<file path="config.mk">
export PLATFORM = ihp-sg13g2
export DESIGN_NAME = quad_step_decoder
export DESIGN_NICKNAME = d
export VERILOG_FILES = /design/src/rtl/quad_pkg.sv /design/src/rtl/quad_chan_filter.sv /design/src/rtl/quad_step_decoder.sv
export SDC_FILE = /design/constraint.sdc
export NUM_CORES = 1
export LEC_CHECK = 0
export ABC_AREA = 1
export BUFFER_PORTS_ARGS = -buffer_cell sg13g2_buf_2
export CORE_MARGIN = 25
export CORE_UTILIZATION = 50
export CTS_BUF_LIST = sg13g2_buf_16
export DETAILED_ROUTE_END_ITERATION = 6
export GPL_ROUTABILITY_DRIVEN = 1
export HOLD_SLACK_MARGIN = 0.15
export PLACE_DENSITY = 0.67
export SLEW_MARGIN = 20
export SYNTH_ARGS = -nofsm -noshare
export SYNTH_HDL_FRONTEND = slang
export SYNTH_HIERARCHICAL = 1
export SYNTH_SLANG_ARGS = --single-unit
</file>
<file path="constraint.sdc">
create_clock -name clk -period 2.2 [get_ports clk]
set_input_delay 0.11 -clock clk [delete_from_list [all_inputs] [get_ports clk]]
set_output_delay 0.11 -clock clk [all_outputs]
set_load 0.03 [all_outputs]
</file>
<file path="src/rtl/quad_pkg.sv">
// Shared encodings for the quadrature step decoder: resolution modes, Gray states
// and the transition classifier used by the decode stage.
package quad_pkg;

  localparam int X1 = 1;
  localparam int X2 = 2;
  localparam int X4 = 4;

  localparam logic [1:0] S00 = 2'b00;
  localparam logic [1:0] S01 = 2'b01;
  localparam logic [1:0] S11 = 2'b11;
  localparam logic [1:0] S10 = 2'b10;

  typedef enum logic [1:0] {
    TR_NONE    = 2'd0,
    TR_FWD     = 2'd1,
    TR_REV     = 2'd2,
    TR_ILLEGAL = 2'd3
  } trans_t;

  // Position of a state along the forward cycle 00->01->11->10.
  function automatic logic [1:0] gray_pos(input logic [1:0] s);
    return {s[1], s[1] ^ s[0]};
  endfunction

  function automatic trans_t classify(input logic [1:0] prev, input logic [1:0] cur);
    logic [1:0] d;
    d = gray_pos(cur) - gray_pos(prev);
    case (d)
      2'd0:    return TR_NONE;
      2'd1:    return TR_FWD;
      2'd3:    return TR_REV;
      default: return TR_ILLEGAL;
    endcase
  endfunction

endpackage

</file>
<file path="src/rtl/quad_chan_filter.sv">
// One encoder channel: two-flop synchroniser followed by a stability filter that
// only moves filt after the synchronised value has held for FILT_LEN cycles.
module quad_chan_filter
  import quad_pkg::*;
#(
  parameter int FILT_LEN = 4
) (
  input  logic clk,
  input  logic rst,
  input  logic raw,
  output logic filt
);

  localparam logic [7:0] CNT_LAST = 8'(FILT_LEN - 1);

  logic       s1;
  logic       s2;
  logic       cand;
  logic [7:0] cnt;

  always_ff @(posedge clk) begin
    if (rst) begin
      s1   <= 1'b0;
      s2   <= 1'b0;
      cand <= 1'b0;
      cnt  <= 8'd0;
      filt <= 1'b0;
    end else begin
      s1 <= raw;
      s2 <= s1;
      // Any disagreement with the candidate restarts the stability count.
      if (s2 != cand) begin
        cand <= s2;
        cnt  <= 8'd0;
      end else if (cand != filt) begin
        if (cnt == CNT_LAST) begin
          filt <= cand;
          cnt  <= 8'd0;
        end else begin
          cnt <= cnt + 8'd1;
        end
      end else begin
        cnt <= 8'd0;
      end
    end
  end

endmodule

</file>
<file path="src/rtl/quad_step_decoder.sv">
// Quadrature front end: filters A/B, decodes Gray transitions into step/dir for an
// up/down counter and flags transitions where both channels move at once.
module quad_step_decoder
  import quad_pkg::*;
#(
  parameter int FILT_LEN = 4,
  parameter int X_MODE   = 4
) (
  input  logic clk,
  input  logic rst,
  input  logic a_in,
  input  logic b_in,
  input  logic clr_err,
  output logic step,
  output logic dir,
  output logic err,
  output logic err_sticky
);

  if (!(X_MODE == X1 || X_MODE == X2 || X_MODE == X4)) begin : g_bad_x_mode
    $error("quad_step_decoder: X_MODE must be 1, 2 or 4");
  end
  if (FILT_LEN < 1 || FILT_LEN > 255) begin : g_bad_filt_len
    $error("quad_step_decoder: FILT_LEN must be in 1..255");
  end

  // Covers the pipeline from reset-value filters to the real encoder position.
  localparam int SETTLE = FILT_LEN + 4;
  localparam int SW     = $clog2(SETTLE + 1);

  logic          filt_a;
  logic          filt_b;
  logic [1:0]    cur;
  logic [1:0]    prev;
  trans_t        trans;
  logic          qualify;
  logic          settled;
  logic [SW-1:0] settle_cnt;

  quad_chan_filter #(.FILT_LEN(FILT_LEN)) u_filt_a (
    .clk  (clk),
    .rst  (rst),
    .raw  (a_in),
    .filt (filt_a)
  );

  quad_chan_filter #(.FILT_LEN(FILT_LEN)) u_filt_b (
    .clk  (clk),
    .rst  (rst),
    .raw  (b_in),
    .filt (filt_b)
  );

  assign cur     = {filt_a, filt_b};
  assign settled = (settle_cnt == SW'(SETTLE));

  always_comb begin
    trans   = classify(prev, cur);
    qualify = 1'b0;
    if (X_MODE == X4) begin
      qualify = 1'b1;
    end else if (X_MODE == X2) begin
      qualify = prev[1] ^ cur[1];
    end else begin
      // X1 counts the 10<->00 edge only, so both directions hit the same spot.
      qualify = (prev == S10 && cur == S00) || (prev == S00 && cur == S10);
    end
  end

  always_ff @(posedge clk) begin
    if (rst) begin
      prev       <= S00;
      settle_cnt <= '0;
      step       <= 1'b0;
      err        <= 1'b0;
      err_sticky <= 1'b0;
      dir        <= 1'b1;
    end else begin
      prev <= cur;
      step <= 1'b0;
      err  <= 1'b0;
      if (!settled) settle_cnt <= settle_cnt + SW'(1);
      if (clr_err) err_sticky <= 1'b0;
      if (settled) begin
        case (trans)
          TR_FWD: begin
            dir  <= 1'b1;
            step <= qualify;
          end
          TR_REV: begin
            dir  <= 1'b0;
            step <= qualify;
          end
          TR_ILLEGAL: begin
            err        <= 1'b1;
            err_sticky <= 1'b1;
          end
          default: ;
        endcase
      end
    end
  end

endmodule

</file>
==> results by group, run 1 <==
Global routing
  • Vias in the first global route: 1220
  • First-pass GRT wire length: 6.782 mm
  • Overflow after GRT: 0
  • Largest net degree at the start of global routing: 9
  • Initial antenna violation count: 0
  • All-Layer GR Usage: 3.813%

Placement
  • Pre-CTS setup slack: 1.181 ns
  • RePlAce Congestion: 0.4763
  • Dpl hpwl: 2.823 mm
  • # port buffers: 8

Timing
  • Final WS setup: 0.9436 ns
  • Max-fanout violation count: 0
  • Final critical-path share of the clock period: 57.11%
  • RSZ-0062 raised after global routing: false
  • Least-Margin Pin Slew: 0.2026 ns
  • Final setup vio count: 0
  • Skew final: 0.001866 ns
  • Slew Limit Fails: 0
  • Fmax: 795.9 MHz
  • Final Hold Viols: 0
  • Post-route setup TNS: 0 ns
  • Rel. slew slack: 91.92%
  • Hold slack final: 0.2671 ns
  • Final Critical Period: 1.256 ns

Critical path
  • Worst Setup End Kind: flop
  • CP required: 2.21 ns
  • Crit path kind: in2reg
  • Critical path data arrival time: 1.26 ns
  • Worst Setup Start Kind: input pin
  • Critical Path Fanout Max: 7

Run status
  • Status: finished clean

Synth
  • Synth Area per Inst: 16.67 um2
  • Synth warn: 5
  • Seq/Total Area, Yosys: 58.10%
  • Synthesis-stage register bit count: 34
  • Mapped Cells: 172
  • Mapped cell area: 0.002867 mm2
  • Post-synth cell types: 22

Drt
  • Vias: 1154
  • Drt total wl: 3.848 mm
  • Per-cell routed wire length: 16.44 um
  • Iter 0 DRT Violations: 87
  • Post-route ant nets: 0
  • Drt pass-1 iters: 4
  • # DRC: 0
  • Post-DR vias/cell: 4.932

Floorplan
  • Taps Inserted: 0
  • DIE AREA: 0.01581 mm2
  • Top-level port count: 9
  • Die Y-Extent: 125.7 um
  • Core area: 0.005378 mm2
  • Chip width: 125.7 um
  • # rows: 19
  • Initial core utilization: 53.31%

CTS
  • Total CTS buffers: 9
  • Reg clk slew, reported paths: 0.02 ns
  • Num Clock Sinks: 34
  • Root Buffer Master: buf_16
  • CTS max path bufs: 2
  • Hold_buf cts: 6
  • Insertion delay to the later sink of the worst-skew pair: 0.16 ns
  • Postcts setup bufs: 0
  • TritonCTS clock tree: built
  • Max H-tree Level: 3
  • CTS resizes: 0

Finish
  • Growth of design area from synthesis to finish: 29.68%
  • Nets@finish: 235
  • Post-layout util: 69.13%
  • Fraction of layout cells with a size suffix above 1: 14.53%
  • Antenna diode count: 0
  • Fillcell total: 259

Power
  • VDD IR max: 4.366 mV
  • P_sw: 234.9 uW
  • Internal power: 1459 uW
  • Clock power frac: 48.3%
  • Sequential Power Share: 50.1%
  • Power per cell area: 455.7 mW/mm2
  • Combinational power share: 1.6%
  • Switch share: 13.86%
  • Leakage: 0.1276 uW

Flow run
  • Max Cap Viol: 0

Min path
  • Min-delay worst type: reg2reg
## placed cells by master (no fill, tap or decap)
cell type,netlist,layout
a21oi_1,7,7
buf_1,0,2
buf_16,0,9
buf_2,0,8
dfrbpq_1,34,34
dlygate4sd3_1,0,6
inv_1,17,23
inv_2,3,3
nand2_1,18,18
nand2_2,5,5
nand2b_1,3,3
nand2b_2,2,2
nand3_1,10,10
nand3b_1,5,5
nand4_1,2,2
nor2_1,25,25
nor2_2,3,3
nor2b_1,8,8
nor2b_2,2,2
nor3_1,13,13
nor3_2,2,2
nor4_1,2,2
o21ai_1,3,3
tiehi,3,34
xnor2_1,2,2
xor2_1,3,3
## cell families after synthesis
group	Yosys count	share of synthesized area [%]
compound gates	10	3.165
xor+xnor	5	2.532
buf+inv	20	3.987
flops	34	58.10
other cells	3	0.7595
simple gates	100	31.46
## sequential cells by signal, summed over array words and instances, names as in the netlist
register,count
u_filt_b/cnt,8
u_filt_a/s1,1
prev,2
err_sticky,1
u_filt_a/filt,1
dir,1
step,1
u_filt_a/s2,1
u_filt_b/cand,1
u_filt_a/cnt,8
settle_cnt,4
u_filt_b/s1,1
u_filt_b/s2,1
err,1
u_filt_b/filt,1
u_filt_a/cand,1
## per-layer routing
metal,GRT usage [%],share of wire [%],wire [um]
Metal3,5.410,39,1483
Metal5,0,0,0
Metal4,0,0.60,23
Metal2,10.45,61,2340
## cell type report
cell class,instances,area [um2],area share (%)
clock buffers,9,408.2,10.98
clock inverters,6,32.66,0.8785
inverters,20,114.3,3.075
multi-input cells,115,1065,28.65
flip-flops and latches,34,1666,44.80
tie cells,34,246.8,6.637
repair buffers,16,185.1,4.978
## worst paths after layout
| check | slack, ns | start | to | cells after the start |
|---|---|---|---|---|
| worst max-delay path | 0.94 | rst | u_filt_a/cnt[4]$_SDFF_PP0_ | 8 |
| worst min-delay path | 0.27 | u_filt_a/s1$_SDFF_PP0_ | u_filt_a/s2$_SDFF_PP0_ | 1 |
| worst max register to register | 1.23 | u_filt_a/filt$_SDFFE_PP0P_ | u_filt_a/cnt[4]$_SDFF_PP0_ | 6 |
| worst min register to register | 0.27 | u_filt_a/s1$_SDFF_PP0_ | u_filt_a/s2$_SDFF_PP0_ | 1 |
## cell usage after synthesis, drive strengths merged
cell	count	area (um2)
a21oi	7	63.50
dfrbpq	34	1666
inv	20	114.3
nand2	23	185.1
nand2b	5	56.25
nand3	10	90.72
nand3b	5	63.50
nand4	2	21.77
nor2	28	214.1
nor2b	10	97.98
nor3	15	150.6
nor4	2	21.77
o21ai	3	27.22
tiehi	3	21.77
xnor2	2	29.03
xor2	3	43.55
## worst max-delay path, stage by stage
cell and delay (ns):
dlygate4sd3_1 0.36, buf_2 0.10, buf_1 0.13, buf_1 0.15, nand2b_1 0.12, nor2_2 0.09, inv_2 0.08, nor3_1 0.13
## per-stage QoR
| step | instances | area, um2 | power, uW |
|---|---|---|---|
| 5_1_grt | 234 | 3718 | 1742 |
| 4_1_cts | 234 | 3718 | 1706 |
| 2_1_floorplan | 203 | 3092 | 866.6 |
| 3_5_place_dp | 213 | 3179 | 873.8 |
| 6_report | 234 | 3718 | 1694 |
| 3_3_place_gp | 213 | 3179 | 873.2 |
## power groups by stage
stage	registers [uW]	logic, uW	clock network [uW]
2_1_floorplan	853	13.6	0
3_3_place_gp	854	19.6	0
3_5_place_dp	854	20.2	0
4_1_cts	848	26.6	831
5_1_grt	848	31.8	862
6_report	848	27.8	818
Note: power is estimated with default switching activity, not from simulation.
==> inputs of run 2 (changes only) <==
- PLACE_DENSITY: 0.67 -> 0.7
- clock period: 2.2 -> 1 ns (I/O delays scaled with it)
==> results by group, run 2 (synthesis results as in run 1) <==
Run status
  • Status: finished clean

Placement
  • # port buffers: 8
  • Dpl cells: 213
  • Dpl hpwl: 2.951 mm
  • Placed cell areas: 0.003179 mm2
  • RePlAce Congestion: 0.4763

Drt
  • Metal3 WL: 1.627 mm
  • Post-route ant nets: 0
  • Vias: 1183
  • Post-DR vias/cell: 5.013
  • Per-cell routed wire length: 17.80 um
  • Metal2 Wirelength: 2.503 mm
  • Iter 0 DRT Violations: 48
  • Routed wl Metal4: 70 um
  • Drt pass-1 iters: 4
  • # DRC: 0
  • Max Used Layer: Metal4
  • Drt total wl: 4.200 mm

Min path
  • Min-delay worst type: reg2reg

Finish
  • Nets@finish: 237
  • Antenna diode count: 0
  • Growth of design area from synthesis to finish: 30.06%
  • Most common cell after layout, fill and taps aside: tiehi
  • Final cell count without fillers: 236
  • Regs by FF count: u_filt_a/cnt: 8 flops, u_filt_b/cnt: 8 flops, settle_cnt: 4 flops
  • Commonest cells after routing, fill and taps aside: tiehi, dfrbpq_1, inv_1, nor2_1, nand2_1
  • Design area: 0.003729 mm2
  • Post-layout util: 69.33%
  • Fraction of layout cells with a size suffix above 1: 16.95%

Critical path
  • Max incr delay on CP: 0.21 ns
  • Critical path data arrival time: 0.98 ns
  • Crit path kind: reg2reg
  • Worst-path cell chain: nand3_1 > buf_1 > nor4_1 > o21ai_1 > nor2b_1
  • CP Launch Point: u_filt_a/cnt[0]$_SDFF_PP0_
  • Crit path max-delay family: simple AND/OR/NAND/NOR gates
  • CP bufs+invs: 1
  • R2R Setup Slk: 0.06 ns
  • WP depth: 5
  • Reg2Reg Launch Point: u_filt_a/cnt[0]$_SDFF_PP0_
  • Worst Setup End Kind: flop
  • CP max-delay cell: dfrbpq_1
  • R2r worst-path depth: 5
  • Worst setup endpoint: u_filt_a/cnt[6]$_SDFF_PP0_
  • Critical Path Fanout Max: 4
  • CP required: 1.04 ns
  • Worst Setup Start Kind: flop
  • RR Endpoint: u_filt_a/cnt[6]$_SDFF_PP0_

CTS
  • Total CTS buffers: 9
  • CTS max path bufs: 2
  • TritonCTS clock tree: built
  • Max H-tree Level: 3
  • Insertion delay to the later sink of the worst-skew pair: 0.16 ns
  • Root Buffer Master: buf_16
  • Num Clock Sinks: 34
  • Reg clk slew, reported paths: 0.02 ns

Timing
  • Slew Limit Fails: 0
  • Fmax: 1064 MHz
  • Final Hold Viols: 0
  • Rel. slew slack: 90.40%
  • Final Critical Period: 0.9401 ns
  • Least-Margin Pin Slew: 0.2407 ns
  • Final setup vio count: 0
  • Final critical-path share of the clock period: 94.01%
  • Skew final: 0.001711 ns
  • Post-route setup TNS: 0 ns
  • Max-fanout violation count: 0
  • Hold slack final: 0.2630 ns
  • RSZ-0062 raised after global routing: true

Floorplan
  • Core area: 0.005378 mm2
  • Taps Inserted: 0
  • Initial core utilization: 53.31%
  • DIE AREA: 0.01581 mm2
  • # rows: 19
  • Top-level port count: 9
  • Die Y-Extent: 125.7 um
  • Chip width: 125.7 um

Power
  • Power per cell area: 1000 mW/mm2
  • Leakage: 0.1300 uW
  • VDD IR max: 5.639 mV

Flow run
  • Max Cap Viol: 0

Global routing
  • First-pass GRT wire length: 6.876 mm
  • Vias in the first global route: 1177
  • Initial antenna violation count: 0
  • Overflow after GRT: 0
  • Largest net degree at the start of global routing: 9
  • All-Layer GR Usage: 3.967%
## run 2: cell types whose count changed in the layout (fill, tap and decap cells not counted)
| cell | delta |
|---|---|
| buf_1 | +4 |
| dfrbpq_1 | -4 |
| dfrbpq_2 | +4 |
| dlygate4sd3_1 | -2 |
| nor2_1 | -2 |
| nor2_2 | +2 |
## run 2: per-layer routing
metal | track usage [%] | vias to the layer above
Metal1 | - | 669
Metal2 | 11.01 | 498
Metal3 | 5.523 | 16
Metal4 | 0 | 0
Metal5 | 0 | -
## run 2: report_power, final
group	internal, uW	switching [uW]
Combinational	24.4	31.5
Sequential	1860	6.40
Clock	1320	485
## run 2: worst register-to-register path, stage by stage, from the launching register on
cell and delay (ns):
dfrbpq_1 0.21, nand3_1 0.16, buf_1 0.11, nor4_1 0.19, o21ai_1 0.10, nor2b_1 0.06
## run 2: how the worst min path moves through the flow
stage                                start                         end  depth (start not counted)
floorplan                              rst  u_filt_a/filt$_SDFFE_PP0P_                          1
global placement                      a_in      u_filt_a/s1$_SDFF_PP0_                          2
detailed placement                    b_in      u_filt_b/s1$_SDFF_PP0_                          2
CTS                 u_filt_b/s1$_SDFF_PP0_      u_filt_b/s2$_SDFF_PP0_                          1
global route        u_filt_a/s1$_SDFF_PP0_      u_filt_a/s2$_SDFF_PP0_                          1
finish              u_filt_b/s1$_SDFF_PP0_      u_filt_b/s2$_SDFF_PP0_                          1
## run 2: area by class of cell
cell class	instances	area, um2
clock inverters	6	32.66
fillers	235	1649
flip-flops and latches	34	1673
multi-input cells	115	1072
repair buffers	18	181.4
clock buffers	9	408.2
tie cells	34	246.8
inverters	20	114.3
## run 2: timing repair
action,CTS,global route
endpoints found under the hold margin,5,0
hold buffers,4,0
gates resized for setup,0,6
setup buffers,0,4
setup endpoints to repair,0,15
## run 2: metrics by stage
stage,worst slack (ns),power (uW)
floorplan,0.1958,1907
global placement,0.1144,1921
detailed placement,0.07504,1923
CTS,0.04369,3752
global route,-0.01397,3834
finish,0.05988,3729
==> inputs of run 3 (changes only) <==
- ABC_AREA: 1 -> unset
==> results by group, run 3 <==
Floorplan
  • Chip width: 124.5 um
  • Taps Inserted: 0
  • # rows: 19
  • Die Y-Extent: 124.5 um
  • Core area: 0.005309 mm2
  • Top-level port count: 9
  • DIE AREA: 0.01551 mm2
  • Initial core utilization: 52.32%

Critical path
  • Reg2Reg Launch Point: u_filt_a/cnt[3]$_SDFF_PP0_
  • Critical Path Fanout Max: 3
  • Worst Setup Start Kind: flop
  • CP required: 1.03 ns
  • RR Endpoint: u_filt_a/filt$_SDFFE_PP0P_
  • Critical path data arrival time: 0.98 ns
  • Worst Setup End Kind: flop
  • R2R Setup Slk: 0.05 ns
  • Crit path kind: reg2reg
  • R2r worst-path depth: 4

Run status
  • Status: finished clean

Timing
  • Final Critical Period: 0.9455 ns
  • Fmax: 1058 MHz
  • Slew Limit Fails: 0
  • Rel. slew slack: 85.37%
  • Least-Margin Pin Slew: 0.3668 ns
  • Max-fanout violation count: 0
  • Final critical-path share of the clock period: 94.55%
  • Final setup vio count: 0
  • Final Hold Viols: 0
  • Skew final: 0.001650 ns
  • Hold slack final: 0.2559 ns

Drt
  • Post-route ant nets: 0
  • Per-cell routed wire length: 17.29 um
  • Drt total wl: 3.578 mm
  • Vias: 1038
  • Metal3 WL: 1.508 mm
  • Routed wl Metal4: 10 um
  • Drt pass-1 iters: 4
  • Iter 0 DRT Violations: 39
  • Metal2 Wirelength: 2.059 mm
  • # DRC: 0
  • Post-DR vias/cell: 5.014

Synth
  • Mapped cell area: 0.002778 mm2
  • Yosys top cell area share: 59.96%
  • Synthesis-stage register bit count: 34
  • Synth warn: 5
  • Synth top area cells: dfrbpq_1, xor2_1, nor2_1
  • Post-synth cell types: 23
  • Main combinational cell family by area after synthesis: simple AND/OR/NAND/NOR gates
  • Cell taking the most area after synthesis: dfrbpq_1
  • Most frequent cell after synthesis: dfrbpq_1
  • Compound-Gate Fraction of Synth Area: 3.786%
  • Mux share of post-synthesis cell area: 1.306%
  • Post-synthesis simple-gate area fraction: 20.44%
  • Mapped Cells: 140
  • Main synth FF type: dfrbpq_1
  • XOR/XNOR Fraction of Synth Area: 11.50%
  • List of most frequent post-synthesis cells: dfrbpq_1, nor2_1, xor2_1, nor3_1, xnor2_1
  • Seq/Total Area, Yosys: 59.96%
  • Synth Area per Inst: 19.84 um2

Min path
  • Min-delay src: u_filt_a/s1$_SDFF_PP0_
  • Min-delay worst type: reg2reg
  • Hold Path End: u_filt_a/s2$_SDFF_PP0_
  • Worst hold stages: 1

Power
  • Power per cell area: 1017 mW/mm2
  • VDD IR max: 7.068 mV
  • Switch share: 13.97%
  • Combinational power share: 1.5%
  • Internal power: 3209 uW
  • P_sw: 521.1 uW
  • Clock power frac: 48.2%
  • Sequential Power Share: 50.3%
  • Leakage: 0.1286 uW

Placement
  • RePlAce Congestion: 0.4933
  • # port buffers: 8
  • Dpl hpwl: 2.581 mm

Global routing
  • Largest net degree at the start of global routing: 9
  • First-pass GRT wire length: 6.300 mm
  • Initial antenna violation count: 0
  • All-Layer GR Usage: 3.584%
  • Vias in the first global route: 1121
  • Overflow after GRT: 0

Finish
  • Fraction of layout cells with a size suffix above 1: 13.53%
  • Fillcell total: 241
  • Commonest cells after routing, fill and taps aside: tiehi, dfrbpq_1, nor2_1
  • Growth of design area from synthesis to finish: 32.01%
  • Most common cell after layout, fill and taps aside: tiehi
  • Antenna diode count: 0
  • Post-layout util: 69.07%
  • Regs by FF count: u_filt_a/cnt: 8 flops, u_filt_b/cnt: 8 flops, settle_cnt: 4 flops
  • Nets@finish: 208

CTS
  • Root Buffer Master: buf_16
  • Reg clk slew, reported paths: 0.02 ns
  • TritonCTS clock tree: built
  • CTS max path bufs: 2
  • Total CTS buffers: 9
  • Insertion delay to the later sink of the worst-skew pair: 0.16 ns
  • Num Clock Sinks: 34
  • Max H-tree Level: 3

Flow run
  • Max Cap Viol: 0
-- run 3: cell count changes after synthesis, moves of 5 or more --
cell and change:
a21oi_1 -6, nand3b_1 -5, inv_1 -11, nor2_1 -7, xor2_1 +10, nand2_1 -13, xnor2_1 +7, nand3_1 -5
-- run 3: worst max path at each step --
stage,startpoint,endpoint,slack [ns],depth (start not counted)
finish,u_filt_a/cnt[3]$_SDFF_PP0_,u_filt_a/filt$_SDFFE_PP0P_,0.05,4
CTS,u_filt_a/cnt[3]$_SDFF_PP0_,u_filt_a/filt$_SDFFE_PP0P_,0.009,4
global placement,u_filt_a/cnt[3]$_SDFF_PP0_,u_filt_a/filt$_SDFFE_PP0P_,0.07,4
floorplan,u_filt_a/cnt[4]$_SDFF_PP0_,u_filt_a/filt$_SDFFE_PP0P_,0.03,4
global route,u_filt_a/cnt[1]$_SDFF_PP0_,u_filt_a/cnt[7]$_SDFF_PP0_,-0.005,4
detailed placement,u_filt_a/cnt[3]$_SDFF_PP0_,u_filt_a/filt$_SDFFE_PP0P_,0.05,4
-- run 3: layout make-up --
| type | count | area, um2 | area share [%] |
|---|---|---|---|
| sequential | 34 | 1667 | 45.47 |
| inverter | 7 | 39.92 | 1.089 |
| tie | 34 | 246.8 | 6.729 |
| clock buffer | 9 | 408.2 | 11.13 |
| multi-input combinational | 93 | 1031 | 28.10 |
| clock inverter | 6 | 32.66 | 0.8906 |
| timing repair buffer | 24 | 241.3 | 6.581 |
-- run 3: power by group through the flow --
| stage | Combinational [uW] | Clock (uW) | Sequential (uW) |
|---|---|---|---|
| 2_1_floorplan | 31.2 | 0 | 1880 |
| 3_3_place_gp | 43.6 | 0 | 1890 |
| 3_5_place_dp | 44.5 | 0 | 1890 |
| 4_1_cts | 54.9 | 1830 | 1880 |
| 5_1_grt | 66.0 | 1880 | 1880 |
| 6_report | 56.7 | 1800 | 1880 |
-- run 3: metrics by stage --
step	TNS (ns)	std cells	instance area [um2]	power, uW	setup slack (ns)
floorplan	0	171	3003	1915	0.03198
CTS	0	206	3640	3755	0.009041
finish	0	207	3667	3731	0.05452
global route	-0.004626	207	3667	3825	-0.004626
global placement	0	187	3133	1930	0.07420
detailed placement	0	187	3133	1932	0.05290
-- run 3: routing by layer --
layer   GRT usage, %  part of all wire [%]
Metal4             0                  0.28
Metal2         9.075                    58
Metal5             0                     0
Metal3         5.652                    42
-- run 3: worst max-delay path, stage by stage, from the launching register on --
cell and delay [ns]:
dfrbpq_2 0.19, or4_1 0.21, nor4_2 0.14, mux2_1 0.21, a21oi_2 0.07
-- run 3: logic make-up (layout without fill, tap and decap cells) --
group	Yosys count	after routing
buffers and inverters	10	46
XOR/XNOR	22	22
AND/OR/NAND/NOR	59	59
flip-flops	34	34
multiplexers	2	2
other	3	34
AO/OA/AOI/OAI	10	10
-- run 3: repair_timing --
item	in CTS	in global routing
gates resized for setup	0	2
hold buffers	4	0
setup buffers	0	1
endpoints found under the hold margin	7	0
endpoints found under the setup margin	0	5
